===== src/rtl/rf_wb_arbiter.sv =====
// rtl/rf_wb_arbiter.sv - ALU/load writeback arbiter feeding the 4-thread RF write port (optional RF_WB_BYPASS_EN)
module rf_wb_arbiter #(
    parameter int MEM_DEPTH    = 4,
    parameter int STARVE_LIMIT = 4
) (
    input  logic                          clk,
    input  logic                          rst,
    input  logic                          alu_valid,
    output logic                          alu_ready,
    input  logic [1:0]                    alu_thread,
    input  logic [2:0]                    alu_waddr,
    input  logic [63:0]                   alu_wdata,
    input  logic                          mem_valid,
    output logic                          mem_ready,
    input  logic [1:0]                    mem_thread,
    input  logic [2:0]                    mem_waddr,
    input  logic [63:0]                   mem_wdata,
    output logic                          rf_wena,
    output logic [1:0]                    rf_wthread,
    output logic [2:0]                    rf_waddr,
    output logic [63:0]                   rf_wdata,
    output logic [$clog2(MEM_DEPTH):0]    fifo_count,
    output logic                          wb_busy
);

    localparam int AW = $clog2(MEM_DEPTH);
    localparam int CW = AW + 1;
    localparam int PW = 69;
    localparam logic [CW-1:0] DEPTH_C = CW'(MEM_DEPTH);
    localparam logic [3:0]    LIMIT_C = 4'(STARVE_LIMIT);

    // Load FIFO storage: {thread, addr, data}
    logic [PW-1:0] r_mem [MEM_DEPTH];
    logic [AW-1:0] r_wr_ptr;
    logic [AW-1:0] r_rd_ptr;
    logic [CW-1:0] r_count;
    logic [3:0]    r_starve;

    // Registered RF write port
    logic          r_wena;
    logic [1:0]    r_wthread;
    logic [2:0]    r_waddr;
    logic [63:0]   r_wdata;

    logic          w_fifo_nonempty;
    logic          w_force_mem;
    logic          w_alu_grant;
    logic          w_fifo_grant;
    logic          w_mem_accept;
    logic          w_bypass;
    logic          w_push;
    logic          w_pop;
    logic [PW-1:0] w_head;
    logic [PW-1:0] w_mem_beat;

    assign w_fifo_nonempty = (r_count != '0);
    assign w_force_mem     = w_fifo_nonempty && (r_starve == LIMIT_C);

    // Readies depend only on reset and registered state, never on this cycle's pop
    assign alu_ready = !rst && !w_force_mem;
    assign mem_ready = !rst && (r_count < DEPTH_C);

    assign w_alu_grant  = alu_valid && alu_ready;
    assign w_fifo_grant = !rst && !w_alu_grant && w_fifo_nonempty;
    assign w_mem_accept = mem_valid && mem_ready;

`ifdef RF_WB_BYPASS_EN
    // An idle arbiter with an empty FIFO forwards the load straight to the output register
    assign w_bypass = w_mem_accept && !w_fifo_nonempty && !w_alu_grant;
`else
    assign w_bypass = 1'b0;
`endif

    assign w_push     = w_mem_accept && !w_bypass;
    assign w_pop      = w_fifo_grant;
    assign w_head     = r_mem[r_rd_ptr];
    assign w_mem_beat = {mem_thread, mem_waddr, mem_wdata};

    // FIFO payload write; contents need no reset because count gates every read
    always_ff @(posedge clk) begin
        if (w_push) begin
            r_mem[r_wr_ptr] <= w_mem_beat;
        end
    end

    // FIFO pointers and occupancy; simultaneous push and pop leave the count unchanged
    always_ff @(posedge clk) begin
        if (rst) begin
            r_wr_ptr <= '0;
            r_rd_ptr <= '0;
            r_count  <= '0;
        end else begin
            if (w_push) begin
                r_wr_ptr <= r_wr_ptr + 1'b1;
            end
            if (w_pop) begin
                r_rd_ptr <= r_rd_ptr + 1'b1;
            end
            case ({w_push, w_pop})
                2'b10:   r_count <= r_count + 1'b1;
                2'b01:   r_count <= r_count - 1'b1;
                default: r_count <= r_count;
            endcase
        end
    end

    // Count ALU wins while loads wait; any load grant or an empty FIFO clears it
    always_ff @(posedge clk) begin
        if (rst) begin
            r_starve <= '0;
        end else if (!w_fifo_nonempty || w_fifo_grant) begin
            r_starve <= '0;
        end else if (w_alu_grant && (r_starve != LIMIT_C)) begin
            r_starve <= r_starve + 1'b1;
        end
    end

    // Output register: one-beat write enable, payload holds its last value when idle
    always_ff @(posedge clk) begin
        if (rst) begin
            r_wena    <= 1'b0;
            r_wthread <= '0;
            r_waddr   <= '0;
            r_wdata   <= '0;
        end else begin
            r_wena <= w_alu_grant || w_fifo_grant || w_bypass;
            if (w_alu_grant) begin
                r_wthread <= alu_thread;
                r_waddr   <= alu_waddr;
                r_wdata   <= alu_wdata;
            end else if (w_fifo_grant) begin
                {r_wthread, r_waddr, r_wdata} <= w_head;
            end else if (w_bypass) begin
                {r_wthread, r_waddr, r_wdata} <= w_mem_beat;
            end
        end
    end

    assign rf_wena    = r_wena;
    assign rf_wthread = r_wthread;
    assign rf_waddr   = r_waddr;
    assign rf_wdata   = r_wdata;
    assign fifo_count = r_count;
    assign wb_busy    = w_fifo_nonempty || r_wena;

endmodule


===== config.mk =====
export PLATFORM = asap7
export DESIGN_NAME = rf_wb_arbiter
export DESIGN_NICKNAME = d
export VERILOG_FILES = /design/src/rtl/rf_wb_arbiter.sv
export SDC_FILE = /design/constraint.sdc
export NUM_CORES = 1
export LEC_CHECK = 0
export ABC_AREA = 1
export BUFFER_PORTS_ARGS = -buffer_cell BUFx2_ASAP7_75t_R
export CAP_MARGIN = 20
export CORE_UTILIZATION = 55
export CORNER = BC
export DETAILED_ROUTE_END_ITERATION = 8
export PLACE_DENSITY = 0.88
export SLEW_MARGIN = 20
export SYNTH_ARGS = -nofsm -noshare
export SYNTH_HDL_FRONTEND = slang
export SYNTH_SLANG_ARGS = --single-unit

===== constraint.sdc =====
# times in ps, capacitances in fF
create_clock -name clk -period 320 [get_ports clk]
set_input_delay 64 -clock clk [delete_from_list [all_inputs] [get_ports clk]]
set_output_delay 64 -clock clk [all_outputs]
set_load 1 [all_outputs]

# == Word-level counts from Yosys, hierarchy flattened ==
# Memories as Yosys holds them, arrays and structs flattened. A register that Yosys moved wholly into a read port is not among the register bits.
# Cells that the tools add are included.
# word_totals
regBits,81
memories,1
ram_bits,276
# memory_table
memory,words,width,read_ports,rd_ports_with_merged_regs,wr,line,rtl
r_mem,4,69,1,1,1,33,logic [PW-1:0] r_mem [MEM_DEPTH];
# op_classes
muxes,11
eq_ne,4
add_sub_neg,5
n_lt_le_gt_ge,1
reduce_logical,19
# op_table
cell,n
$mux 64,2
$logic_and 1x1->1,8
$mux 2,4
$mux 3,2
$pmux 3 s2,1
$add 2x1->2 const B,2
$add 4x1->4 const B,1
$eq 4x3->1 const B,1
$logic_not 1->1,4
$ne 4x3->1 const B,1
$reduce_bool 2->1,2
$add 3x1->3 const B,1
$logic_or 1x1->1,3
$lt 3x3->1 const B,1
$reduce_bool 3->1,1
$sub 3x1->3 const B,1
$eq 2x1->1 const B,1
$eq 2x2->1 const B,1
$mux 1,2
$reduce_or 2->1,1

# == Depth between registers and ports, before layout ==
# Gate-level depths: netlist of run 1.
# logic_depth
depth_word,10
ltp_mapped,9

# == Worst setup path after synthesis of run 1 ==
# Ideal clock, no wire load.
# synth_timing
kind,input to register
start,input rst
end,memory r_mem[3][28]
path_stages,9
path_buffers,3
arrival_ps,208.5
setup_time_ps,15.0
path_slack_ps,96.5
cell_sequence,BUFx4f -> INVx3 -> AND3x4 -> INVx3 -> OR3x2 -> BUFx6f -> BUFx12f -> NAND2x1 -> OA21x2
# synth_via
elab_chain_cells,5
# synth_lines
element,line,rtl
"start, declared",7,"input logic rst,"
$logic_not 1->1,61,assign mem_ready = !rst && (r_count < DEPTH_C);
$logic_and 1x1->1,61,
$logic_and 1x1->1,65,assign w_mem_accept = mem_valid && mem_ready;
$mux 1,81,if (w_push) begin
$mux 1 (not written as such),82,r_mem[r_wr_ptr] <= w_mem_beat;
"end, declared",33,
# Every way passes these cells.

# == Worst setup path in the final report of run 1 ==
# layout_timing
start,register r_count[0] (netlist: fifo_count[0])
end,output alu_ready
# layout_via
elab_chain_cells,4
# layout_lines
element,line,rtl
"start, declared",36,logic [CW-1:0] r_count;
"start signal, assigned",100,2'b10: r_count <= r_count + 1'b1;
"start signal, assigned",101,2'b01: r_count <= r_count - 1'b1;
"start signal, assigned",102,default: r_count <= r_count;
$reduce_bool 3->1,56,assign w_fifo_nonempty = (r_count != '0);
$logic_and 1x1->1,57,assign w_force_mem = w_fifo_nonempty && (r_starve == LIMIT_C);
$logic_not 1->1,60,assign alu_ready = !rst && !w_force_mem;
$logic_and 1x1->1,60,
"end, declared",9,"output logic alu_ready,"
# Every way passes these cells.

==> impl_metrics.csv, run 1 <==
group,metric,value,unit
layout,diodes,0,
yosys,syn_nets,1915,
critical_path,crit_slowest_cell,"DFFHQNx1",
floorplan,die_x,22.7,microns
pwr,leakage,167,nW
sta,hold_viol_final,0,
floorplan,core_area,424,sq um
placement,place.gp.congestion,0.552,
global_route,grt_most_used_layer,"M2",
yosys,syn-cell-area,237,sq um
run_status,status,"finished, final reports clean",
critical_path,critical_path_arrival,195,ps
clocking,clkLatencyLatePin,75,ps
floorplan,die_y,22.7,microns
pwr,powerDensity,18300,nW/um^2
layout,areaGrowthSynthToFinish,9.51,%
global_route,grt_util_all_layers,0.114,
global_route,m2_usage,0.260,
sta,worst_pin_slew,159,ps
critical_path,crit_type,"reg -> out",
layout,drive_gt1_frac,0.337,
min_path,hold_class,"in -> reg",
yosys,synth_cells,1773,
floorplan,start_util,0.558,
yosys,synth_top_area_frac,0.442,
global_route,use_m4,0.0328,
yosys,synth.yosys.warnings,1,
sta,clock_skew,5.16,ps
yosys,yosys.area.top_type,"DFFHQNx1",
critical_path,cp.depth,4,
clocking,clock_sinks,359,
route,ant_nets,0,
sta,final.period_utilization,0.809,
route,drc,0,
yosys,ys_types,28,
sta,slew_viol_final,0,
global_route,grt_pass1_wl,7680,microns
critical_path,path_cells,"AND3x1 > OAI21x1 > INVx1 > BUFx2",
clocking,clkTransAtPathRegs,12,ps
critical_path,ff2ff_path_depth,7,
route,routed_wl,4950,microns
critical_path,cp-end-kind,"output pin",
sta,final.setup.tns,0,ps
placement,io_buffer_count,217,
critical_path,cp.required,256,ps
run,drv_cap,0,
global_route,grt_pass1_vias,15170,
floorplan,core.rowCount,76,
critical_path,cp_top_family,"flip-flops",
sta,rsz0062_at_grt,"false",
route,drtIter0Drc,349,
route,vias,16245,
yosys,synth_area_per_cell,0.134,sq um
yosys,ys_async_sr_fraction,0,
clocking,clk_path_buf_depth,3,
yosys,ys_ff_latch,359,
sta,min_period,259,ps
route,wl_per_cell,2.30,microns
global_route,grt_max_degree,87,
global_route,grtUsagem3,0.230,
yosys,ys_top_cells_by_area,"DFFHQNx1 44%, NAND2x1 16%, OA21x2 13%",
critical_path,critPathLaunchType,"flip-flop",
critical_path,slowest_delay,46,ps
pwr,ir_drop,5.62,mV
critical_path,critPathBufInv,2,
clocking,cts_tree,"done",
clocking,htreeDepth,2,
clocking,post_cts_resize_count,0,
yosys,ys_seq_area_frac,0.442,
sta,finalSetupViolCount,0,
route,dr.pass1.iters,4,
sta,relSlewSlack,0.503,
layout,nets,2108,
floorplan,die-area,517,sq um
yosys,synth_top_flop_cell,"DFFHQNx1",
critical_path,worst-path-max-fanout,5,
floorplan,io_pins,218,
layout,fin_util,0.611,
route,vias_per_cell,7.56,
sta,fmax,3860,MHz
global_route,grt_overflow,0,
clocking,cts_buffers,42,
clocking,root_buffer,"BUFx4",
placement,place_hpwl,3310,microns
min_path,hold_depth,3,
what timing repair did:
action	in CTS	in global routing
setup buffers	0	0
hold buffers	1	25
hold endpoints to repair	1	25
tightest hold or removal path, cell delays in order:
cell	delay (ps)
BUFx2	11
AOI22x1	7
AOI21x1	7
metal layers:
| layer | up-vias | wire length (microns) |
|---|---|---|
| M1 | 6297 | - |
| M2 | 8686 | 1800 |
| M3 | 1071 | 2360 |
| M4 | 191 | 553 |
| M5 | 0 | 234 |
| M6 | 0 | 0 |
| M7 | - | 0 |
logic make-up (layout without fill, tap and decap cells):
| kind of cell | count (synthesis) | in the layout | share of synthesized area |
|---|---|---|---|
| xor+xnor | 3 | 3 | 0.00203 |
| buf+inv | 231 | 454 | 0.0834 |
| compound gates | 688 | 688 | 0.289 |
| flops | 359 | 359 | 0.442 |
| simple gates | 492 | 492 | 0.183 |
cell type report:
cell class,instances,area [sq um]
Timing Repair Buffer,288,23.4
Fill cell,2076,165
Tap cell,152,4.43
Inverter,92,4.13
Sequential cell,359,105
Clock inverter,3,0.219
Multi-Input combinational cell,1183,112
Clock buffer,71,9.91
metrics by stage:
step / total power, mW / worst slack, ps / hold WS (ps) / cell area, sq um / cells
2_1_floorplan: 3.25 / 96.5 / 39.5 / 237 / 1773
3_3_place_gp: 3.40 / 44.5 / 40.5 / 247 / 2048
3_5_place_dp: 3.41 / 41.4 / 41.6 / 247 / 2048
4_1_cts: 4.73 / 59.0 / 0.0283 / 257 / 2123
5_1_grt: 4.85 / 51.9 / 0.00495 / 259 / 2148
6_report: 4.73 / 61.0 / 4.04 / 259 / 2148
layout by cell type (no fill, tap or decap), drive strengths merged, types with 9 or more instances in the layout:
cell / netlist / layout
AND3: 36 / 36
AO21: 294 / 294
AO32: 15 / 15
AOI21: 52 / 52
AOI22: 33 / 33
BUF: 139 / 359
DFFHQN: 359 / 359
INV: 92 / 95
NAND2: 436 / 436
NOR2: 9 / 9
OA21: 290 / 290
Yosys cell counts, types with 2 or more instances:
cell type,number
NAND2x1,436
DFFHQNx1,359
AO21x1,294
OA21x2,290
INVx1,89
BUFx2,74
AOI21x1,52
AND3x1,35
BUFx3,34
AOI22x1,33
BUFx12f,25
AO32x1,15
NOR2x1,8
BUFx4f,5
AND2x2,4
OR3x2,4
OAI21x1,3
INVx3,2
XOR2x2,2
worst paths after layout:
path                              start                   endpoint  slack, ps
max          fifo_count[0]$_SDFFE_PP0P_                  alu_ready         61
min                       alu_wdata[43]  rf_wdata[43]$_SDFFE_PP0P_          4
max reg2reg  fifo_count[0]$_SDFFE_PP0P_  rf_wdata[31]$_SDFFE_PP0P_         70
min reg2reg    r_wr_ptr[0]$_SDFFE_PP0P_   r_wr_ptr[0]$_SDFFE_PP0P_         42
sequential cells by signal, summed over array words and instances, names as in the netlist, named ones only:
name / cells
fifo_count: 3
r_mem: 276
r_rd_ptr: 2
r_starve: 4
r_wr_ptr: 2
rf_waddr: 3
rf_wdata: 64
rf_wena: 1
rf_wthread: 2
where the power goes:
part           total, mW  switching (mW)  internal [mW]
clock               1.36           0.606          0.752
sequential          2.36           0.195           2.16
combinational       1.02           0.423          0.593
total               4.73            1.22           3.51
Power figures use the tool's default switching activity.
==> inputs of run 2 (changes only) <==
--- a/config.mk
+++ b/config.mk
@@ -5,7 +5,7 @@
 export SDC_FILE = /design/constraint.sdc
 export NUM_CORES = 1
 export LEC_CHECK = 0
-export ABC_AREA = 1
+export ABC_AREA = 0
 export BUFFER_PORTS_ARGS = -buffer_cell BUFx2_ASAP7_75t_R
 export CAP_MARGIN = 20
 export CORE_UTILIZATION = 55
==> constraint.sdc (replaced) <==
# times in ps, capacitances in fF
create_clock -name clk -period 240 [get_ports clk]
set_input_delay 48 -clock clk [delete_from_list [all_inputs] [get_ports clk]]
set_output_delay 48 -clock clk [all_outputs]
set_load 1 [all_outputs]
==> run 2 against run 1 <==
Net effect:
- setup slack got worse by 72 ps
- critical path depth up 1
- routed wire length increased by 12%
- largest cell class unchanged
- synthesized cell count is 7.3% higher
- clock skew increased by 0.86 ps
- the run now ends with negative setup slack unresolved
==> impl_metrics.csv, run 2 <==
group,metric,value,unit
floorplan,io_pins,218,
layout,stdcell_count,2566,
route,ant_nets,0,
layout,largest_register,"r_mem",
pwr,ir_drop,9.64,mV
yosys,ys_top_cells_by_count,"359 x DFFHQNx1, 277 x NOR2x1, 271 x AO21x1, 219 x INVx1, 211 x NAND2x1",
route,wl_per_cell,2.17,microns
clocking,cts_buffers,41,
layout,areaGrowthSynthToFinish,20.1,%
layout,nets,2522,
clocking,clkLatencyLatePin,75,ps
sta,worst_pin_slew,126,ps
sta,final.setup.tns,-90.3,ps
layout,drive_gt1_frac,0.384,
pwr,switching_share,0.281,
sta,final.period_utilization,1.05,
pwr,powerDensity,26400,nW/um^2
yosys,syn-cell-area,241,sq um
global_route,grt_pass1_wl,8650,microns
layout,final_common_cell,"BUFx2",
floorplan,die_y,22.9,microns
placement,place_area,255,sq um
yosys,yosys.area.top_type,"DFFHQNx1",
clocking,htreeDepth,2,
sta,finalSetupViolCount,15,
yosys,ys_async_sr_fraction,0,
placement,place_hpwl,3290,microns
pwr,power_frac_comb,0.283,
yosys,synth.yosys.warnings,1,
placement,dp_slack,16.2,ps
yosys,ys_types,35,
global_route,grt_max_degree,73,
route,drt-m2-wl,1850,microns
yosys,yosysMostFrequentCell,"DFFHQNx1",
clocking,root_buffer,"BUFx4",
pwr,switchingPower,2.15,mW
layout,largest_reg_flops,276,
pwr,leakage,180,nW
run,drv_cap,0,
run_status,status,"finished, violations left",
sta,clock_skew,6.02,ps
yosys,synth_top_area_frac,0.434,
pwr,p_clk_frac,0.241,
placement,place.gp.congestion,0.575,
layout,multi_input_area,112,sq um
route,wl_m4,680,microns
yosys,synth_cells,1903,
sta,slew_viol_final,0,
sta,holdWs,5.32,ps
sta,min_period,251,ps
global_route,grt_overflow,0,
floorplan,die_x,22.9,microns
placement,dp_cells,2175,
route,dr.pass1.iters,4,
critical_path,cp.required,192,ps
min_path,hold_class,"in -> reg",
floorplan,die-area,526,sq um
layout,regArea,105,sq um
floorplan,core_area,434,sq um
yosys,synth_top_flop_cell,"DFFHQNx1",
clocking,cts_tree,"done",
sta,rsz0062_at_grt,"true",
critical_path,rrSetupSlack,-10,ps
clocking,clk_path_buf_depth,3,
route,vias_per_cell,7.43,
yosys,synth_area_per_cell,0.127,sq um
critical_path,critical_path_arrival,203,ps
global_route,grt_pass1_vias,17825,
floorplan,start_util,0.555,
layout,final_cell_mix,"525 x BUFx2, 353 x DFFHQNx1, 275 x NOR2x1, 271 x AO21x1, 215 x INVx1",
route,routed-wl-m3,2850,microns
yosys,syn_nets,2045,
global_route,grt_util_all_layers,0.123,
pwr,seq_power_share,0.477,
layout,diodes,0,
run_status,violations,"negative setup slack",
critical_path,critPathLaunchType,"flip-flop",
sta,hold_viol_final,0,
route,drc,0,
route,vias,19059,
critical_path,worst-path-max-fanout,3,
sta,fmax,3980,MHz
sta,fin_ws,-11.0,ps
yosys,ys_seq_area_frac,0.434,
sta,relSlewSlack,0.606,
critical_path,cp-end-kind,"output pin",
route,routed_wl,5570,microns
placement,io_buffer_count,217,
layout,final_area,290,sq um
floorplan,core.rowCount,77,
clocking,clkTransAtPathRegs,12,ps
pwr,internal_power,5.50,mW
layout,fillers,1852,
clocking,clock_sinks,359,
yosys,ys_top_cells_by_area,"DFFHQNx1 43%, OA211x2 10%, NOR2x1 10%",
route,drtIter0Drc,508,
critical_path,crit_type,"reg -> out",
yosys,ys_ff_latch,359,
==> run 2: changes by cell type after synthesis, sizes merged, moves of 24 or more <==
cell,change
AOI22,-33
OR3,+69
OA21,-288
NAND2,-225
AO32,+54
OA211,+208
AOI21,-52
NOR2,+269
BUF,+24
INV,+129
AND3,-29
==> run 2: layer usage <==
layer,up-vias,track usage,share of wire
M1,7342,-,-
M2,10059,0.266,0.33
M3,1456,0.265,0.51
M4,202,0.0348,0.12
M5,0,0.0296,0.033
M6,0,0,0
M7,-,0,0
==> run 2: worst paths after layout <==
check | start | endpoint | cells after the start
worst max-delay path | fifo_count[2]$_SDFFE_PP0P_ | wb_busy | 5
worst min-delay path | rst | r_wr_ptr[1]$_SDFFE_PP0P_ | 3
worst max register to register | fifo_count[2]$_SDFFE_PP0P_ | r_mem[1][19]$_DFFE_PP_ | 7
worst min register to register | r_mem[2][32]$_DFFE_PP_ | r_mem[2][32]$_DFFE_PP_ | 2
==> run 2: power groups by stage <==
stage          sequential (mW)  combinational, mW  clock, mW
5_1_grt                   3.68               2.26       1.92
3_3_place_gp              3.70               1.94          0
4_1_cts                   3.64               2.11       1.84
6_report                  3.65               2.16       1.84
2_1_floorplan             3.67               1.70          0
3_5_place_dp              3.71               1.97          0
==> run 2: kinds of logic (layout without fill, tap and decap cells) <==
family | count (synthesis) | count (layout) | synth area share
and+or+nand+nor | 591 | 592 | 0.219
AOI/OAI and AO/OA | 566 | 566 | 0.242
buffers and inverters | 384 | 892 | 0.103
DFF | 359 | 359 | 0.434
xor gates and xnor gates | 3 | 3 | 0.00199
==> run 2: area by class of cell <==
type	instances	share of cell area
clock buffers	73	0.0353
repair buffers	596	0.165
well taps	154	0.0155
multi-input cells	1161	0.388
flip-flops and latches	359	0.362
inverters	221	0.0338
clock inverters	2	0.000503
==> run 2: critical path, stage by stage, from the launching register on <==
cell	delay, ps
DFFHQNx2	51
BUFx6f	19
BUFx3	13
AND3x4	19
NAND2x2	8
BUFx3	14
==> run 2: repair_timing <==
item                       CTS  global route
hold endpoints to repair   345           115
cloned                       1             1
setup buffers               17             2
pin swaps                    3             1
setup endpoints to repair    3            30
hold buffers               256            40
gates resized for setup     22            12
==> run 2: per-stage QoR <==
stage / power [mW] / util
6_report: 7.65 / 0.667
3_3_place_gp: 5.63 / 0.586
3_5_place_dp: 5.68 / 0.586
2_1_floorplan: 5.37 / -
4_1_cts: 7.59 / 0.658
5_1_grt: 7.85 / 0.667
==> inputs of run 3 (changes only) <==
--- a/config.mk
+++ b/config.mk
@@ -5,7 +5,7 @@
 export SDC_FILE = /design/constraint.sdc
 export NUM_CORES = 1
 export LEC_CHECK = 0
-export ABC_AREA = 0
+export ABC_AREA = 1
 export BUFFER_PORTS_ARGS = -buffer_cell BUFx2_ASAP7_75t_R
 export CAP_MARGIN = 20
 export CORE_UTILIZATION = 55
==> constraint.sdc (replaced) <==
# times in ps, capacitances in fF
create_clock -name clk -period 266 [get_ports clk]
set_input_delay 53.2 -clock clk [delete_from_list [all_inputs] [get_ports clk]]
set_output_delay 53.2 -clock clk [all_outputs]
set_load 1 [all_outputs]
==> run 3 against run 2 <==
Net effect:
- die area fell by 1.7%
- highest routed layer unchanged
- design area shrank 7.6%
- the run now ends clean
- cell count is 12% lower
- total power shrank 24%
- clock power shrank 5%
- register-to-register slack improved by 40 ps
- first-iteration DRC count fell by 47%
- largest cell class unchanged
==> impl_metrics.csv, run 3 (synthesized netlist as in run 1, its figures left out) <==
group,metric,value,unit
sta,worst_pin_slew,167,ps
layout,final_area,268,sq um
layout,diodes,0,
critical_path,cp.depth,4,
sta,rsz0062_at_grt,"false",
layout,final_common_cell,"NAND2x1",
sta,relSlewSlack,0.477,
min_path,hold_class,"in -> reg",
route,vias,16681,
layout,fillers,2034,
route,vias_per_cell,7.43,
layout,final_cell_mix,"436 x NAND2x1, 357 x DFFHQNx1, 341 x BUFx2, 293 x AO21x1, 290 x OA21x2",
critical_path,cp_top_family,"flip-flops",
sta,hold_viol_final,0,
route,drtIter0Drc,270,
critical_path,path_cells,"AND3x1 > OAI21x1 > INVx1 > BUFx2",
sta,clock_skew,5.42,ps
route,drc,0,
floorplan,die-area,517,sq um
layout,fin_util,0.631,
pwr,ir_drop,7.31,mV
critical_path,ff2ff_path_depth,7,
clocking,clkLatencyLatePin,75,ps
route,dr.pass1.iters,4,
clocking,post_cts_resize_count,0,
global_route,grt_pass1_vias,15711,
clocking,htreeDepth,2,
clocking,root_buffer,"BUFx4",
route,drt-m2-wl,1850,microns
critical_path,crit_slowest_cell,"DFFHQNx1",
floorplan,die_y,22.7,microns
layout,largest_reg_flops,276,
global_route,grt_overflow,0,
sta,final.period_utilization,0.943,
critical_path,critPathLaunchType,"flip-flop",
layout,largest_register,"r_mem",
clocking,clock_sinks,359,
layout,drive_gt1_frac,0.368,
sta,slew_viol_final,0,
sta,fmax,3990,MHz
placement,io_buffer_count,217,
clocking,cts_setup_buffers,0,
sta,holdWs,4.44,ps
run,drv_cap,0,
critical_path,slowest_delay,46,ps
global_route,grt_util_all_layers,0.117,
global_route,grt_pass1_wl,7880,microns
route,ant_nets,0,
floorplan,core_area,424,sq um
critical_path,critPathBufInv,2,
layout,areaGrowthSynthToFinish,13.0,%
critical_path,critical_path_arrival,198,ps
route,wl_per_cell,2.23,microns
critical_path,cp-end-kind,"output pin",
floorplan,start_util,0.558,
pwr,powerDensity,21800,nW/um^2
clocking,clk_path_buf_depth,3,
critical_path,rrSetupSlack,30,ps
clocking,clkTransAtPathRegs,12,ps
global_route,grt_max_degree,75,
floorplan,io_pins,218,
route,routed_wl,5020,microns
placement,place_area,248,sq um
floorplan,core.rowCount,76,
run_status,status,"finished, final reports clean",
sta,finalSetupViolCount,0,
route,wl_m4,533,microns
pwr,leakage,174,nW
floorplan,die_x,22.7,microns
critical_path,worst-path-max-fanout,5,
route,routed-wl-m3,2420,microns
critical_path,crit_type,"reg -> out",
sta,min_period,251,ps
sta,final.setup.tns,0,ps
min_path,hold_depth,4,
clocking,cts_buffers,42,
placement,place.gp.congestion,0.548,
layout,nets,2204,
clocking,cts_tree,"done",
placement,place_hpwl,3360,microns
critical_path,cp.required,213,ps
==> run 3: cell types whose count changed in the layout (fill, tap and decap cells not counted), moves of 73 or more <==
cell     delta
OA21x2    +288
INVx1     -127
OA211x2   -208
OR3x1      -73
NOR2x1    -267
NAND2x1   +226
BUFx2     -184
==> run 3: worst paths after layout <==
check / start / to
hold reg to reg: r_wr_ptr[0]$_SDFFE_PP0P_ / r_wr_ptr[0]$_SDFFE_PP0P_
setup / recovery: fifo_count[0]$_SDFFE_PP0P_ / alu_ready
setup reg to reg: fifo_count[0]$_SDFFE_PP0P_ / rf_wdata[28]$_SDFFE_PP0P_
hold / removal: alu_wdata[33] / rf_wdata[33]$_SDFFE_PP0P_
==> run 3: layer usage <==
| metal | up-vias | global-route usage | share of wire |
|---|---|---|---|
| M2 | 8904 | 0.266 | 0.37 |
| M6 | 0 | 0 | 0 |
| M3 | 1070 | 0.238 | 0.48 |
| M4 | 216 | 0.0323 | 0.11 |
| M7 | - | 0 | 0 |
| M5 | 0 | 0.0318 | 0.043 |
| M1 | 6491 | - | - |
==> run 3: cell type report <==
class / count / area [sq um] / area share
sequential: 359 / 105 / 0.391
tap: 152 / 4.43 / 0.0166
timing repair buffer: 384 / 30.9 / 0.115
multi-input combinational: 1183 / 112 / 0.420
clock inverter: 1 / 0.102 / 0.000381
inverter: 92 / 4.13 / 0.0154
clock buffer: 75 / 10.9 / 0.0408
==> run 3: through the flow <==
stage | setup slack, ps | power, mW | instances
after global routing | 4.65 | 5.99 | 2246
final | 15.3 | 5.84 | 2246
after detailed placement | 16.0 | 4.11 | 2059
after global placement | 19.3 | 4.09 | 2059
after floorplan | 53.3 | 3.91 | 1773
after CTS | 13.7 | 5.84 | 2237
==> run 3: power breakdown <==
group          internal (mW)  total [mW]  switching [mW]
Combinational          0.739        1.26           0.520
Sequential              2.60        2.84           0.236
Clock                   1.00        1.74           0.739
==> run 3: timing repair <==
action | 4_1_cts | 5_1_grt
hold buffers | 102 | 9
hold endpoints to repair | 309 | 9
setup endpoints to repair | 0 | 0
==> run 3: tightest hold or removal path, stage by stage <==
cell and delay, ps:
BUFx2 11, BUFx2 12, AOI22x1 7, AOI21x1 7
